## src/rtl/button_debouncer.sv

```systemverilog
// button_debouncer: synchronizes a raw push-button level and qualifies it.
// The debounced output follows a new level only after that level has been
// seen for STABLE_CYCLES consecutive clocks.
//
// Optional feature macro: DEBOUNCE_EDGE_EN adds one-clock rise/fall strobes.
//
// Ports:
//   clk   - single clock, rising edge
//   rst   - asynchronous, active-low reset
//   in    - raw, asynchronous, bouncing button level
//   out   - registered debounced level (feeds a downstream single_pulser)
//   rise  - (DEBOUNCE_EDGE_EN only) one-clock pulse when out goes 0->1
//   fall  - (DEBOUNCE_EDGE_EN only) one-clock pulse when out goes 1->0
module button_debouncer #(
  parameter int unsigned STABLE_CYCLES = 50000,
  parameter int unsigned CNT_WIDTH     = 16
) (
  input  logic clk,
  input  logic rst,
  input  logic in,
  output logic out
`ifdef DEBOUNCE_EDGE_EN
  ,
  output logic rise,
  output logic fall
`endif
);

  localparam logic [CNT_WIDTH-1:0] CNT_LAST  = CNT_WIDTH'(STABLE_CYCLES - 1);
  localparam logic                 ONE_CYCLE = (STABLE_CYCLES == 1);

  typedef enum logic [1:0] {
    LOW      = 2'd0,
    RISE_CHK = 2'd1,
    HIGH     = 2'd2,
    FALL_CHK = 2'd3
  } state_t;

  state_t               state;
  logic [CNT_WIDTH-1:0] cnt;
  logic                 s1;
  logic                 s2;
  logic                 go_high_c;
  logic                 go_low_c;

  // Two-flop synchronizer; only s2 is allowed to reach the FSM.
  always_ff @(posedge clk or negedge rst) begin
    if (!rst) begin
      s1 <= 1'b0;
      s2 <= 1'b0;
    end else begin
      s1 <= in;
      s2 <= s1;
    end
  end

  // Qualification complete this cycle; shared by the FSM, out and the strobes.
  always_comb begin
    go_high_c = 1'b0;
    go_low_c  = 1'b0;
    if (s2) begin
      go_high_c = ((state == LOW) && ONE_CYCLE) ||
                  ((state == RISE_CHK) && (cnt == CNT_LAST));
    end else begin
      go_low_c  = ((state == HIGH) && ONE_CYCLE) ||
                  ((state == FALL_CHK) && (cnt == CNT_LAST));
    end
  end

  // Stability FSM: any sample disagreeing with the candidate level restarts it.
  always_ff @(posedge clk or negedge rst) begin
    if (!rst) begin
      state <= LOW;
      cnt   <= '0;
      out   <= 1'b0;
    end else begin
      if (go_high_c) begin
        out <= 1'b1;
      end else if (go_low_c) begin
        out <= 1'b0;
      end
      case (state)
        LOW: begin
          if (s2 && ONE_CYCLE) begin
            state <= HIGH;
            cnt   <= '0;
          end else if (s2) begin
            state <= RISE_CHK;
            cnt   <= CNT_WIDTH'(1);
          end else begin
            cnt   <= '0;
          end
        end
        RISE_CHK: begin
          if (!s2) begin
            state <= LOW;
            cnt   <= '0;
          end else if (cnt == CNT_LAST) begin
            state <= HIGH;
            cnt   <= '0;
          end else begin
            cnt   <= cnt + CNT_WIDTH'(1);
          end
        end
        HIGH: begin
          if (!s2 && ONE_CYCLE) begin
            state <= LOW;
            cnt   <= '0;
          end else if (!s2) begin
            state <= FALL_CHK;
            cnt   <= CNT_WIDTH'(1);
          end else begin
            cnt   <= '0;
          end
        end
        FALL_CHK: begin
          if (s2) begin
            state <= HIGH;
            cnt   <= '0;
          end else if (cnt == CNT_LAST) begin
            state <= LOW;
            cnt   <= '0;
          end else begin
            cnt   <= cnt + CNT_WIDTH'(1);
          end
        end
        default: begin
          state <= LOW;
          cnt   <= '0;
        end
      endcase
    end
  end

`ifdef DEBOUNCE_EDGE_EN
  // Strobes are registered alongside out so they coincide with its change.
  always_ff @(posedge clk or negedge rst) begin
    if (!rst) begin
      rise <= 1'b0;
      fall <= 1'b0;
    end else begin
      rise <= go_high_c;
      fall <= go_low_c;
    end
  end
`endif

endmodule

```

## config.mk

```make
export PLATFORM = ihp-sg13g2
export DESIGN_NAME = button_debouncer
export DESIGN_NICKNAME = d
export VERILOG_FILES = /design/src/rtl/button_debouncer.sv
export SDC_FILE = /design/constraint.sdc
export NUM_CORES = 1
export LEC_CHECK = 0
export BUFFER_PORTS_ARGS = -buffer_cell sg13g2_buf_2
export CORE_AREA = 24 24 87 90
export CTS_BUF_LIST = sg13g2_buf_2
export DETAILED_ROUTE_END_ITERATION = 8
export DIE_AREA = 0 0 111 114
export HOLD_SLACK_MARGIN = 0.02
export PLACE_DENSITY_LB_ADDON = 0.05
export SLEW_MARGIN = 20
export SYNTH_ARGS = -nofsm -noshare
export SYNTH_HDL_FRONTEND = slang
export SYNTH_SLANG_ARGS = --single-unit
```

## constraint.sdc

```tcl
create_clock -name clk -period 2.41 [get_ports clk]
set_input_delay 0 -clock clk [delete_from_list [all_inputs] [get_ports clk]]
set_output_delay 0 -clock clk [all_outputs]
set_load 0.01 [all_outputs]
```

## ihp-sg13g2_excerpts/config.mk

```make
# From ihp-sg13g2/config.mk (excerpt)
# A value set with ?= is a default, which the design's own settings replace.
export DONT_USE_CELLS += \
sg13g2_lgcp_1 \
sg13g2_sighold \
sg13g2_slgcp_1 \
sg13g2_dfrbp_2
export MIN_ROUTING_LAYER    ?= Metal2
export MAX_ROUTING_LAYER    ?= Metal5
```

## ihp-sg13g2_excerpts/tech.lef

```lef
# From ihp-sg13g2/lef/sg13g2_tech.lef (excerpt)
LAYER Metal2
  TYPE ROUTING ;
  DIRECTION VERTICAL ;
  PITCH 0.48 ;
  WIDTH 0.20 ;
END Metal2
LAYER Metal3
  TYPE ROUTING ;
  DIRECTION HORIZONTAL ;
  PITCH 0.42 ;
  WIDTH 0.20 ;
END Metal3
LAYER Metal4
  TYPE ROUTING ;
  DIRECTION VERTICAL ;
  PITCH 0.48 ;
  WIDTH 0.20 ;
END Metal4
LAYER Metal5
  TYPE ROUTING ;
  DIRECTION HORIZONTAL ;
  PITCH 0.42 ;
  WIDTH 0.20 ;
END Metal5
# From ihp-sg13g2/lef/sg13g2_stdcell.lef (excerpt)
SITE CoreSite
  CLASS CORE ;
  SIZE 0.48 BY 3.78 ;
END CoreSite
```

## ihp-sg13g2_excerpts/setRC.tcl

```tcl
# From ihp-sg13g2/setRC.tcl (excerpt)
# kohm/um and pF/um, for estimates until the routed wires are extracted.
set_layer_rc -layer Metal2 -resistance 2.53519E-03 -capacitance 1.69121E-04
set_layer_rc -layer Metal3 -resistance 1.54329E-03 -capacitance 1.82832E-04
set_layer_rc -layer Metal4 -resistance 6.31424E-04 -capacitance 1.66454E-04
set_layer_rc -layer Metal5 -resistance 6.84051E-04 -capacitance 8.57431E-05
set_wire_rc -signal -resistance 2.07259E-03 -capacitance 1.73072E-04
set_wire_rc -clock -resistance 2.48603E-03 -capacitance 1.44812E-04
```

## ihp-sg13g2_excerpts/cells.lib

```liberty
/* An excerpt, not the whole library; the values are those that the flow read. Cells: for some kinds
   of gate, the type with the most instances after synthesis of run 1. It also covers part of the
   worst setup path after layout of run 1. Delay tables are given for some arcs of that path. Other
   cells, attributes and tables are omitted. */
/* ihp-sg13g2/lib/sg13g2_stdcell_typ_1p20V_25C.lib */
library (sg13g2_stdcell_typ_1p20V_25C) {
  delay_model : table_lookup;
  capacitive_load_unit (1,pf);
  leakage_power_unit : "1pW";
  time_unit : "1ns";
  voltage_unit : "1V";
  nom_temperature : 25;
  nom_voltage : 1.2;
  operating_conditions (sg13g2_stdcell_typ_1p20V_25C) {
    process : 1;
    temperature : 25;
    voltage : 1.2;
  }
  lu_table_template (TIMING_DELAY_7x7ds1) {
    variable_1 : input_net_transition;
    variable_2 : total_output_net_capacitance;
  }
  cell (sg13g2_a21oi_1) {
    area : 9.072;
    pin (Y) {
      direction : "output";
      function : "!((A1*A2)+B1)";
      max_capacitance : 0.3;
      timing () {
        related_pin : "A2";
        timing_sense : negative_unate;
        timing_type : combinational;
        cell_rise (TIMING_DELAY_7x7ds1) {
          index_1 ("0.0186, 0.0966, 0.174, 0.3294, 0.6408, 1.263, 2.5074");
          index_2 ("0.001, 0.0234, 0.039, 0.0648, 0.108, 0.18, 0.3");
          values ( \
            "0.0549455, 0.186451, 0.276798, 0.42621, 0.675843, 1.09195, 1.7847", \
            "0.0831245, 0.219637, 0.310125, 0.459486, 0.709508, 1.12567, 1.81979", \
            "0.100136, 0.247476, 0.338835, 0.488364, 0.738427, 1.15533, 1.84734", \
            "0.12236, 0.296557, 0.393826, 0.546295, 0.796906, 1.21322, 1.90683", \
            "0.149599, 0.375366, 0.487611, 0.654506, 0.914106, 1.33362, 2.02739", \
            "0.180584, 0.486707, 0.627909, 0.826543, 1.11728, 1.56075, 2.26428", \
            "0.221985, 0.635455, 0.826465, 1.08257, 1.43728, 1.94731, 2.70578" \
          );
        }
      }
    }
    pin (A1) {
      direction : "input";
      capacitance : 0.00301392;
      rise_capacitance : 0.00298592;
      fall_capacitance : 0.00304192;
    }
    pin (A2) {
      direction : "input";
      capacitance : 0.00304949;
      rise_capacitance : 0.00309582;
      fall_capacitance : 0.00300316;
    }
    pin (B1) {
      direction : "input";
      capacitance : 0.00287829;
      rise_capacitance : 0.0029488;
      fall_capacitance : 0.00280779;
    }
  }
  cell (sg13g2_buf_1) {
    area : 7.2576;
    pin (X) {
      direction : "output";
      function : "A";
      max_capacitance : 0.3;
      timing () {
        related_pin : "A";
        timing_sense : positive_unate;
        timing_type : combinational;
        cell_rise (TIMING_DELAY_7x7ds1) {
          index_1 ("0.0186, 0.0966, 0.174, 0.3294, 0.6408, 1.263, 2.5074");
          index_2 ("0.001, 0.0234, 0.039, 0.0648, 0.108, 0.18, 0.3");
          values ( \
            "0.0497009, 0.115315, 0.158891, 0.230819, 0.350969, 0.551218, 0.884669", \
            "0.0829743, 0.149228, 0.192875, 0.26469, 0.385024, 0.585176, 0.91895", \
            "0.103788, 0.170779, 0.214343, 0.286279, 0.406452, 0.606907, 0.940268", \
            "0.132908, 0.202704, 0.246186, 0.317797, 0.437829, 0.63809, 0.971759", \
            "0.172056, 0.249008, 0.292117, 0.363637, 0.483223, 0.683356, 1.01661", \
            "0.224761, 0.315172, 0.358203, 0.429152, 0.5489, 0.747993, 1.08054", \
            "0.295565, 0.406667, 0.45348, 0.525325, 0.64542, 0.845755, 1.1786" \
          );
        }
      }
    }
    pin (A) {
      direction : "input";
      capacitance : 0.00226339;
      rise_capacitance : 0.00229273;
      fall_capacitance : 0.00223405;
    }
  }
  cell (sg13g2_dfrbpq_1) {
    area : 48.9888;
    cell_leakage_power : 510.516;
    pin (Q) {
      direction : "output";
      function : "IQ";
      max_capacitance : 0.3;
    }
    pin (CLK) {
      direction : "input";
      capacitance : 0.00276968;
      rise_capacitance : 0.00296935;
      fall_capacitance : 0.00253673;
    }
    pin (D) {
      direction : "input";
      capacitance : 0.00141962;
      rise_capacitance : 0.00140953;
      fall_capacitance : 0.00142972;
    }
    pin (RESET_B) {
      direction : "input";
      capacitance : 0.00508666;
      rise_capacitance : 0.00509659;
      fall_capacitance : 0.00507838;
    }
    ff (IQ,IQN) {
      clear : "RESET_B'";
      clocked_on : "CLK";
      next_state : "D";
    }
  }
  cell (sg13g2_nand4_1) {
    area : 10.8864;
    cell_leakage_power : 91.5718;
    pin (Y) {
      direction : "output";
      function : "!(A*B*C*D)";
      max_capacitance : 0.3;
    }
    pin (A) {
      direction : "input";
      capacitance : 0.00287103;
      rise_capacitance : 0.00290247;
      fall_capacitance : 0.00283958;
    }
    pin (B) {
      direction : "input";
      capacitance : 0.00301034;
      rise_capacitance : 0.00310698;
      fall_capacitance : 0.00291369;
    }
    pin (C) {
      direction : "input";
      capacitance : 0.00302907;
      rise_capacitance : 0.00313842;
      fall_capacitance : 0.00291972;
    }
    pin (D) {
      direction : "input";
      capacitance : 0.00299934;
      rise_capacitance : 0.00312127;
      fall_capacitance : 0.00287742;
    }
  }
  cell (sg13g2_nor2_1) {
    area : 7.2576;
    cell_leakage_power : 82.9235;
    pin (Y) {
      direction : "output";
      function : "!(A+B)";
      max_capacitance : 0.3;
    }
    pin (A) {
      direction : "input";
      capacitance : 0.00304068;
      rise_capacitance : 0.00301218;
      fall_capacitance : 0.00306918;
    }
    pin (B) {
      direction : "input";
      capacitance : 0.00291906;
      rise_capacitance : 0.00299277;
      fall_capacitance : 0.00284534;
    }
  }
  cell (sg13g2_xor2_1) {
    area : 14.5152;
    cell_leakage_power : 184.817;
    pin (X) {
      direction : "output";
      function : "(A^B)";
      max_capacitance : 0.3;
    }
    pin (A) {
      direction : "input";
      capacitance : 0.00574527;
      rise_capacitance : 0.00581365;
      fall_capacitance : 0.00567688;
    }
    pin (B) {
      direction : "input";
      capacitance : 0.00513561;
      rise_capacitance : 0.00521677;
      fall_capacitance : 0.00505445;
    }
  }
}
```

* Use of the excerpt's cells after synthesis of run 1 *
cells by type
  cell              number  area (µm²)
  dfrbpq_1          21      1028.8
  nor2_1            16      116.1
  xor2_1            9       130.6
  nand4_1           6       65.3
  a21oi_1           4       36.3
  buf_1             1       7.3
  other types (18)  43      479.0
  total             100     1863.4

* Worst setup path after layout of run 1, arc by arc *
With extracted wires. A load is pins plus wire; the timer also models wire resistance, so a delay can differ from the table's value at that load.

start of the path
  kind = register -> register
  clock arrival at the launching flip-flop = 0.1998 ns

arcs
  cell      timing arc  edges         input wire delay (ns)  slew at the input (ns)  fanout  load capacitance (pF)  arc delay (ns)  arrival at the output (ns)
  dfrbpq_1  CLK to Q    rise to rise  0.0000                 0.0679                  6       0.0252                 0.2505          0.4503
  and4_1    C to X      rise to rise  0.0001                 0.1080                  3       0.0121                 0.2087          0.6590
  buf_1     A to X      rise to rise  0.0001                 0.0722                  8       0.0379                 0.1788          0.8380
  and4_1    A to X      rise to rise  0.0004                 0.1596                  3       0.0136                 0.2112          1.0496
  nand3_1   C to Y      rise to fall  0.0001                 0.0795                  1       0.0044                 0.0988          1.1484
  a21oi_1   A2 to Y     fall to rise  0.0000                 0.0730                  1       0.0033                 0.0883          1.2367

at the end point
  arrival = 1.2367 ns
  data required time = 2.4823 ns
  slack = 1.2455 ns

==> impl_results.md, run 1 <==
* Status: finished, final reports clean
* Synth area leader: dfrbpq_1
* Global-route wire length before repair at 4310 µm
* IO buf count at 3
* Via-to-Cell Ratio at ~6.1
* Warnings from Yosys at 1
* Endpoints failing hold at 0
* Synth Instances at 100
* Starting Density at 0.490
* Top post-synthesis cells by area: dfrbpq_1 (55%), xor2_1 (7.0%), nor2_1 (6.2%), xnor2_1 (3.9%), nand4_1 (3.5%)
* Via count at 707
* Area after DPL at 1890 µm²
* Crit path launch: cnt[0]
* CTS tree: done
* Final slew viol count at 0
* Nets@finish at 117
* CTS H-tree depth at 2
* Worst r2r path cells at 5
* Pwr dens at 307 nW/µm²
* Worst Hold Class: flop to flop
* Synth unique cells at 24
* Clock Latency Late Sink at roughly 0.20 ns
* Clk slew on worst S/H paths at 0.07 ns
* Pin count of the biggest net entering global routing at 9
* DR WL/cell at 21.0 µm
* Relative slew slack at 0.885
* WL Metal3 at 1130 µm
* RSZ-0062 raised after global routing: false
* Total power at 608 µW
* DRT Metal2 WL at 1270 µm
* Die height at about 110 µm
* Sequential fraction of the synthesis area at 0.552
* Detailed placement HPWL at 1780 µm
* Post-CTS Setup Bufs at 0
* Total GRT Usage at 0.0311
* Synth-to-Final Area Change at 6.43%
* Clock Sinks at 21
* Fin Setup TNS at 0 ns
* Worst r2r src: cnt[0]
* Lkg Pwr at about 0.12 µW
* Metal4 WL post-DR at around 15 µm
* Kind of start point of the critical path: flop
* Proportion of layout cells with a drive suffix above 1 at 0.0783
* Maximum clock frequency at 0.859 GHz
* # rows at 16
* CP most frequent cell: and4_1
* CTS Buffer Depth at 2
* Syn_nets at 103
* CP top delay family: simple AND/OR/NAND/NOR gates
* Initial antenna violation count at 0
* Routed WL at 2410 µm
* # DRC at 0
* Initial drt markers at 19
* N_taps at 0
* CP required at 2.48 ns
* Cell chosen for the clock root: buf_2
* CTS buffer count at 5
* DIE WIDTH at 111 µm
* DR pass1 iterations at 4
* Post-synthesis average cell area at ~19 µm²
* Worst-path fanout max at 8
* Levels on crit path at 5
* Worst setup path category: flop to flop
* Crit path arrival time at 1.24 ns
* Fillers at 209
* Full die area at 12700 µm²
* Slowest CP cell: dfrbpq_1
* Share of Yosys cell area claimed by the top area cell type at 0.552
* Critical Path End Type: flop
* Synth Register Bits at 21
* Worst Skew at just over 0.006 ns
* Total core area at 3800 µm²
* Worst path bufs/invs at 1
* Hold Crit Depth at 0
* Routed Antenna Nets at 0
* Hold Crit Start: s1
* Critical path cell sequence: and4_1, buf_1, and4_1, nand3_1, a21oi_1
* Post-synth top flop: dfrbpq_1
* Slew @ Worst Pin at between 0.2 and 0.3 ns
* Max Cap Viol at 0
* # diodes at 0
* Max-fanout violation count at 0
* Worst hold margin at 0.201 ns
* Post_cts resized at 0
* Cell Area, Synth at 1860 µm²
* Remaining global-route overflow at 0
* Crit-path max cell delay at ~0.25 ns
* Fin crit share at 0.483
* I/O pins at 4
* Gpl congestion at 0.469
* Final setup viols at 0
* Fin area at roughly 2000 µm²
* VDD IR max at 3.65 mV
* Number of global-route vias before repair at 749
* Fin crit period at 1.16 ns
## power by group
group / internal (µW) / switching, µW / total (µW)
clock network: 45.2 / 75.7 / 121
logic: 5.76 / 8.70 / 14.5
registers: 470 / 2.94 / 473
## cells in the mapped netlist, types with 3 or more instances
library cell	instances
and4_1	4
nand2_1	5
and2_1	3
inv_1	3
xnor2_1	5
dfrbpq_1	21
nor2_1	16
xor2_1	9
nand4_1	6
a21oi_1	4
nand3_1	6
## sequential cells by signal (all words and copies together) (netlist names)
register / flops
cnt: 16
state: 2
out: 1
s1: 1
s2: 1
## final cells by class
cell class                      instances  area, µm²  share of cell area
Inverter                                3       16.3             0.00823
Clock buffer                            5       45.4              0.0229
Timing Repair Buffer                    9       88.9              0.0448
Sequential cell                        21       1030               0.519
Clock inverter                          3       16.3             0.00823
Multi-Input combinational cell         74        787               0.397
## stage by stage
step           std cells  setup WS [ns]  utilization
2_1_floorplan        100           1.36            -
3_3_place_gp         105           1.27        0.497
3_5_place_dp         105           1.26        0.497
4_1_cts              114           1.24        0.517
5_1_grt              115           1.13        0.521
6_report             115           1.25        0.521
## cell usage in the layout, fill, tap and decap left out, types with 3 or more instances in the layout
master,n
a21oi_1,4
and2_1,3
and4_1,4
buf_1,4
buf_2,8
dfrbpq_1,21
inv_1,6
nand2_1,5
nand3_1,6
nand4_1,6
nor2_1,16
xnor2_1,5
xor2_1,9
## repair_timing
action / 4_1_cts / 5_1_grt
setup endpoints to repair: 0 / 0
hold endpoints to repair: 1 / 5
hold buffers: 1 / 1
## kinds of logic after synthesis
kind of cell	synth area share
flops	0.552
compound gates	0.0428
mux	0.00974
buf+inv	0.0253
xor+xnor	0.109
simple gates	0.261
## routing by layer
| layer | GRT usage | part of all wire | vias up |
|---|---|---|---|
| Metal1 | - | - | 389 |
| Metal2 | 0.0760 | 0.53 | 316 |
| Metal3 | 0.0514 | 0.47 | 2 |
| Metal4 | 0 | 0.0062 | 0 |
| Metal5 | 0 | 0 | - |
## path summary, 6_finish.rpt
check	slack [ns]	end
min in group asynchronous	0.39	cnt[7]
setup reg to reg	1.25	cnt[14]
hold reg to reg	0.20	s2
max in group asynchronous	1.72	out
hold / removal	0.20	s2
setup / recovery	1.25	cnt[14]
Note: power is estimated with default switching activity, not from simulation.
==> run 2: changes to the inputs <==
Clock period 2.41 ns to 1 ns, I/O delays scaled along.
==> run 2 against run 1 <==
Hold slack better by 0.012 ns. Wire length up 16%. Flip-flop and latch count unchanged. Utilization increased by 4.7 points. Critical endpoint unchanged. Global-route usage rose by 0.39 points. Cell count rose by 14%. Setup slack lost 1.2 ns. Fmax up 21%.
==> impl_results.md, run 2 (synthesized netlist as in run 1, its figures left out) <==
* Status: finished, final reports clean (unchanged)
* Global-route wire length before repair at 4710 µm (was 4310 µm)
* Fillers at 222 (was 209)
* IO buf count at 3 (unchanged)
* Slew @ Worst Pin at 0.221 ns (was 0.288 ns)
* Initial drt markers at 41 (was 19)
* Commonest cells after routing, fill and taps aside: nor2_1 (16), dfrbpq_1 (15), buf_1 (15) (was dfrbpq_1 (21), nor2_1 (16), xor2_1 (9))
* VDD IR max at 4.43 mV (was 3.65 mV)
* Post-Place Worst Slack at -0.00678 ns (was 1.26 ns)
* Nets@finish at 133 (was 117)
* Routed Antenna Nets at 0 (unchanged)
* Placed cell count at 117 (was 105)
* CTS tree: done (unchanged)
* Starting Density at 0.490 (unchanged)
* Total core area at 3800 µm² (unchanged)
* CP required at 1.08 ns (was 2.48 ns)
* Pwr dens at 687 nW/µm² (was 307 nW/µm²)
* WL Metal3 at 1260 µm (was 1130 µm)
* Endpoints failing hold at 0 (unchanged)
* Detailed placement HPWL at 2030 µm (was 1780 µm)
* N_taps at 0 (unchanged)
* # DRC at 0 (unchanged)
* Reg area at 1040 µm² (was 1030 µm²)
* CTS Buffer Depth at 2 (unchanged)
* Multi-input gate area at 809 µm² (was 787 µm²)
* DIE WIDTH at 111 µm (unchanged)
* Synth-to-Final Area Change at 16.0% (was 6.43%)
* DR pass1 iterations at 4 (unchanged)
* Via-to-Cell Ratio at 6.01 (was 6.15)
* # diodes at 0 (unchanged)
* Critical Path End Type: flop (unchanged)
* Worst Skew at 0.00416 ns (was 0.00610 ns)
* Fin crit period at 0.963 ns (was 1.16 ns)
* Max-fanout violation count at 0 (unchanged)
* Clk slew on worst S/H paths at 0.07 ns (about the same)
* Final setup viols at 0 (unchanged)
* Worst-path fanout max at 5 (was 8)
* DRT Metal2 WL at 1460 µm (was 1270 µm)
* Maximum clock frequency at 1.04 GHz (was 0.859 GHz)
* Routed WL at 2800 µm (was 2410 µm)
* Max reg flops at 16 (unchanged)
* Setup slack after layout at 0.0370 ns (was 1.25 ns)
* Remaining global-route overflow at 0 (unchanged)
* Crit path arrival time at 1.04 ns (was 1.24 ns)
* Fin crit share at 0.963 (was 0.483)
* Worst Hold Class: flop to flop (unchanged)
* Final slew viol count at 0 (unchanged)
* # rows at 16 (unchanged)
* Max Cap Viol at 0 (unchanged)
* Pin count of the biggest net entering global routing at 9 (unchanged)
* Relative slew slack at 0.912 (was 0.885)
* Clock Sinks at 21 (unchanged)
* Cell chosen for the clock root: buf_2 (unchanged)
* DR WL/cell at 21.3 µm (was 21.0 µm)
* CTS buffer count at 5 (unchanged)
* Via count at 787 (was 707)
* I/O pins at 4 (unchanged)
* Most common cell after layout, fill and taps aside: nor2_1 (was dfrbpq_1)
* Worst setup path category: flop to flop (unchanged)
* Gpl congestion at 0.468 (was 0.469)
* Worst hold margin at 0.213 ns (was 0.201 ns)
* Kind of start point of the critical path: flop (unchanged)
* Clock Latency Late Sink at 0.20 ns (about the same)
* Largest regs: cnt: 16 flops, state: 2 flops (unchanged)
* RSZ-0062 raised after global routing: true (was false)
* Total GRT Usage at 0.0349 (was 0.0311)
* Metal4 WL post-DR at 78 µm (was 15 µm)
* Proportion of layout cells with a drive suffix above 1 at 0.191 (was 0.0783)
* Full die area at 12700 µm² (unchanged)
* Initial antenna violation count at 0 (unchanged)
* Die height at 114 µm (unchanged)
* Lkg Pwr at 0.109 µW (was 0.123 µW)
* Number of global-route vias before repair at 827 (was 749)
* Largest Register: cnt (unchanged)
* Non-Filler Instances at 131 (was 115)
* CTS H-tree depth at 2 (unchanged)
## run 2: worst paths after layout
check / to / cells after the start / startpoint / slack (ns)
setup / recovery: cnt[14] / 5 / cnt[1] / 0.04
setup reg to reg: cnt[14] / 5 / cnt[1] / 0.04
max in group asynchronous: cnt[10] / 3 / rst / 0.32
hold / removal: s2 / 0 / s1 / 0.21
min in group asynchronous: cnt[5] / 2 / rst / 0.39
hold reg to reg: s2 / 0 / s1 / 0.21
## run 2: final cells by class
class / instances / share of cell area
sequential: 21 / 0.481
multi-input combinational: 74 / 0.374
timing repair buffer: 25 / 0.108
clock buffer: 5 / 0.0210
clock inverter: 3 / 0.00756
inverter: 3 / 0.00756
## run 2: through the flow
stage          power [µW]  setup TNS (ns)  utilization  cell area [µm²]
2_1_floorplan        1170               0            -             1860
3_3_place_gp         1200         -0.0486        0.521             1980
3_5_place_dp         1200        -0.00678        0.521             1980
4_1_cts              1490       -0.000418        0.546             2080
5_1_grt              1540          -0.164        0.568             2160
6_report             1480               0        0.568             2160
## run 2: timing repair
| item | 4_1_cts | 5_1_grt |
|---|---|---|
| pin swaps | 0 | 9 |
| gates resized for setup | 4 | 12 |
| hold buffers | 1 | 1 |
| setup buffers | 0 | 4 |
| endpoints found under the hold margin | 1 | 5 |
| setup endpoints to repair | 3 | 14 |
| cloned | 0 | 0 |
## run 2: worst max-delay path, stage by stage (launching register included)
cell      delay [ns]
dfrbpq_2        0.20
and4_2          0.21
buf_8           0.09
and4_1          0.16
nand3_1         0.10
a21oi_1         0.08
## run 2: where the power goes
group          switching, µW  internal, µW  total (µW)
Combinational           25.0          18.9        43.9
Sequential              5.24          1130        1140
Clock                    192           109         301
Total                    222          1260        1480
## run 2: routing by layer
metal / vias up / global-route usage / part of all wire
Metal3: 12 / 0.0529 / 0.45
Metal4: 0 / 0.00386 / 0.028
Metal1: 420 / - / -
Metal2: 355 / 0.0883 / 0.52
Metal5: - / 0 / 0
==> run 3: changes to the inputs <==
Settings changed: PLACE_DENSITY from default to 0.7, PLACE_DENSITY_LB_ADDON 0.05 to default.
==> run 3 against run 2 <==
Hold slack lost 0.0085 ns. Design area fell by 0.84%. Via count unchanged. First-iteration DRC count fell by 34%. Utilization shrank 0.48 points. Critical path type unchanged. Largest cell class unchanged. Highest routed layer unchanged.
==> impl_results.md, run 3 (synthesized netlist as in run 1, its figures left out) <==
* Fin crit period at 0.970 ns (was 0.963 ns)
* Critical path cell sequence: and4_2, and4_1, nand3_1, a21oi_1 (was and4_2, buf_8, and4_1, nand3_1, a21oi_1)
* IO buf count at 3 (unchanged)
* Critical R2R Capture: cnt[14] (unchanged)
* Lkg Pwr at 0.113 µW (was 0.109 µW)
* Maximum clock frequency at 1.03 GHz (was 1.04 GHz)
* Status: finished, final reports clean (unchanged)
* Worst setup path category: flop to flop (unchanged)
* Global-route wire length before repair at 4560 µm (was 4710 µm)
* VDD IR max at 3.71 mV (was 4.43 mV)
* Largest Register: cnt (unchanged)
* Worst-path fanout max at 5 (unchanged)
* Hold Crit Start: s1 (unchanged)
* Detailed placement HPWL at 1970 µm (was 2030 µm)
* Pwr dens at 686 nW/µm² (was 687 nW/µm²)
* Remaining global-route overflow at 0 (unchanged)
* # rows at 16 (unchanged)
* Final slew viol count at 0 (unchanged)
* # DRC at 0 (unchanged)
* DR WL/cell at 20.9 µm (was 21.3 µm)
* # diodes at 0 (unchanged)
* DR pass1 iterations at 4 (unchanged)
* Die height at 114 µm (unchanged)
* Fin Setup TNS at 0 ns (unchanged)
* Commonest cells after routing, fill and taps aside: nor2_1 (16), dfrbpq_1 (15), buf_1 (15) (unchanged)
* Worst r2r src: cnt[7] (was cnt[1])
* Worst path bufs/invs at 0 (was 1)
* Routed Antenna Nets at 0 (unchanged)
* CTS H-tree depth at 2 (unchanged)
* Setup slack after layout at 0.0301 ns (was 0.0370 ns)
* Hold Crit Depth at 0 (unchanged)
* CTS Buffer Depth at 2 (unchanged)
* Proportion of layout cells with a drive suffix above 1 at 0.177 (was 0.191)
* Routed WL at 2720 µm (was 2800 µm)
* Nets@finish at 132 (was 133)
* Total power at 1470 µW (was 1480 µW)
* Relative slew slack at 0.906 (was 0.912)
* CTS buffer count at 5 (unchanged)
* Max-fanout violation count at 0 (unchanged)
* Crit path arrival time at 1.04 ns (about the same)
* Clock Sinks at 21 (unchanged)
* I/O pins at 4 (unchanged)
* Kind of start point of the critical path: flop (unchanged)
* Total GRT Usage at 0.0330 (was 0.0349)
* CP top delay family: simple AND/OR/NAND/NOR gates (unchanged)
* R2r setup slk at 0.03 ns (was 0.04 ns)
* Fillers at 209 (was 222)
* Most common cell after layout, fill and taps aside: nor2_1 (unchanged)
* Number of global-route vias before repair at 837 (was 827)
* Starting Density at 0.490 (unchanged)
* Worst hold margin at 0.204 ns (was 0.213 ns)
* CP required at 1.07 ns (was 1.08 ns)
* Post-Place Worst Slack at -0.00365 ns (was -0.00678 ns)
* Slew @ Worst Pin at 0.235 ns (was 0.221 ns)
* RSZ-0062 raised after global routing: true (unchanged)
* Fin crit share at 0.970 (was 0.963)
* DIE WIDTH at 111 µm (unchanged)
* Initial drt markers at 27 (was 41)
* Clock Latency Late Sink at 0.20 ns (about the same)
* Full die area at 12700 µm² (unchanged)
* Largest regs: cnt: 16 flops, state: 2 flops (unchanged)
* Max Cap Viol at 0 (unchanged)
* Total core area at 3800 µm² (unchanged)
* Via-to-Cell Ratio at 6.05 (was 6.01)
* Pin count of the biggest net entering global routing at 9 (unchanged)
* Slowest CP cell: and4_2 (unchanged)
* Worst Hold Class: flop to flop (unchanged)
* Worst Skew at 0.00695 ns (was 0.00416 ns)
* N_taps at 0 (unchanged)
* Gpl congestion at 0.468 (unchanged)
* Crit-path max cell delay at 0.23 ns (was 0.21 ns)
* Initial antenna violation count at 0 (unchanged)
* Synth-to-Final Area Change at 15.0% (was 16.0%)
* Final setup viols at 0 (unchanged)
* Max reg flops at 16 (unchanged)
* Via count at 787 (unchanged)
* Endpoints failing hold at 0 (unchanged)
* Area after DPL at 1970 µm² (was 1980 µm²)
* Worst r2r path cells at 4 (was 5)
* Cell chosen for the clock root: buf_2 (unchanged)
* CTS tree: done (unchanged)
* Fin area at 2140 µm² (was 2160 µm²)
* Worst hold path endpoint: s2 (unchanged)
* Clk slew on worst S/H paths at 0.07 ns (about the same)
* Critical Path End Type: flop (unchanged)
[run 3: power breakdown]
part | total (µW) | switching, µW | internal (µW)
Sequential | 1140 | 4.79 | 1140
Clock | 289 | 180 | 109
Combinational | 40.4 | 24.4 | 16.0
[run 3: worst reg2reg max path: stages, from the launching register on]
cell and delay (ns):
dfrbpq_2 0.22, and4_2 0.23, and4_1 0.18, nand3_1 0.09, a21oi_1 0.11
[run 3: metal layers]
layer / global-route usage / part of all wire / routed length [µm]
Metal5: 0 / 0 / 0
Metal4: 0 / 0.031 / 84
Metal3: 0.0548 / 0.43 / 1180
Metal2: 0.0806 / 0.54 / 1460
[run 3: area by class of cell]
class	instances	area [µm²]	area share
repair buffers	24	220	0.102
clock buffers	5	45.4	0.0212
inverters	3	16.3	0.00762
flip-flops and latches	21	1040	0.485
multi-input cells	74	806	0.376
clock inverters	3	16.3	0.00762
[run 3: what timing repair did]
action / 4_1_cts / 5_1_grt
resized for setup: 4 / 11
pin swaps: 3 / 7
hold endpoints to repair: 1 / 5
hold buffers: 1 / 1
setup buffers: 2 / 2
setup endpoints to repair: 3 / 11
[run 3: per-stage QoR]
stage,instances,util
global route,130,0.563
detailed placement,116,0.518
CTS,127,0.544
finish,130,0.563
floorplan,100,-
global placement,116,0.518
[run 3: worst max-delay path by stage]
stage / start / to / slack (ns) / depth (start not counted)
2_1_floorplan: cnt[0] / state[1] / 0.00008 / 5
4_1_cts: cnt[5] / cnt[14] / 0.002 / 4
6_report: cnt[7] / cnt[14] / 0.03 / 4
5_1_grt: cnt[2] / cnt[6] / -0.02 / 4
3_3_place_gp: cnt[0] / state[1] / 0.01 / 4
3_5_place_dp: cnt[3] / state[1] / -0.004 / 4
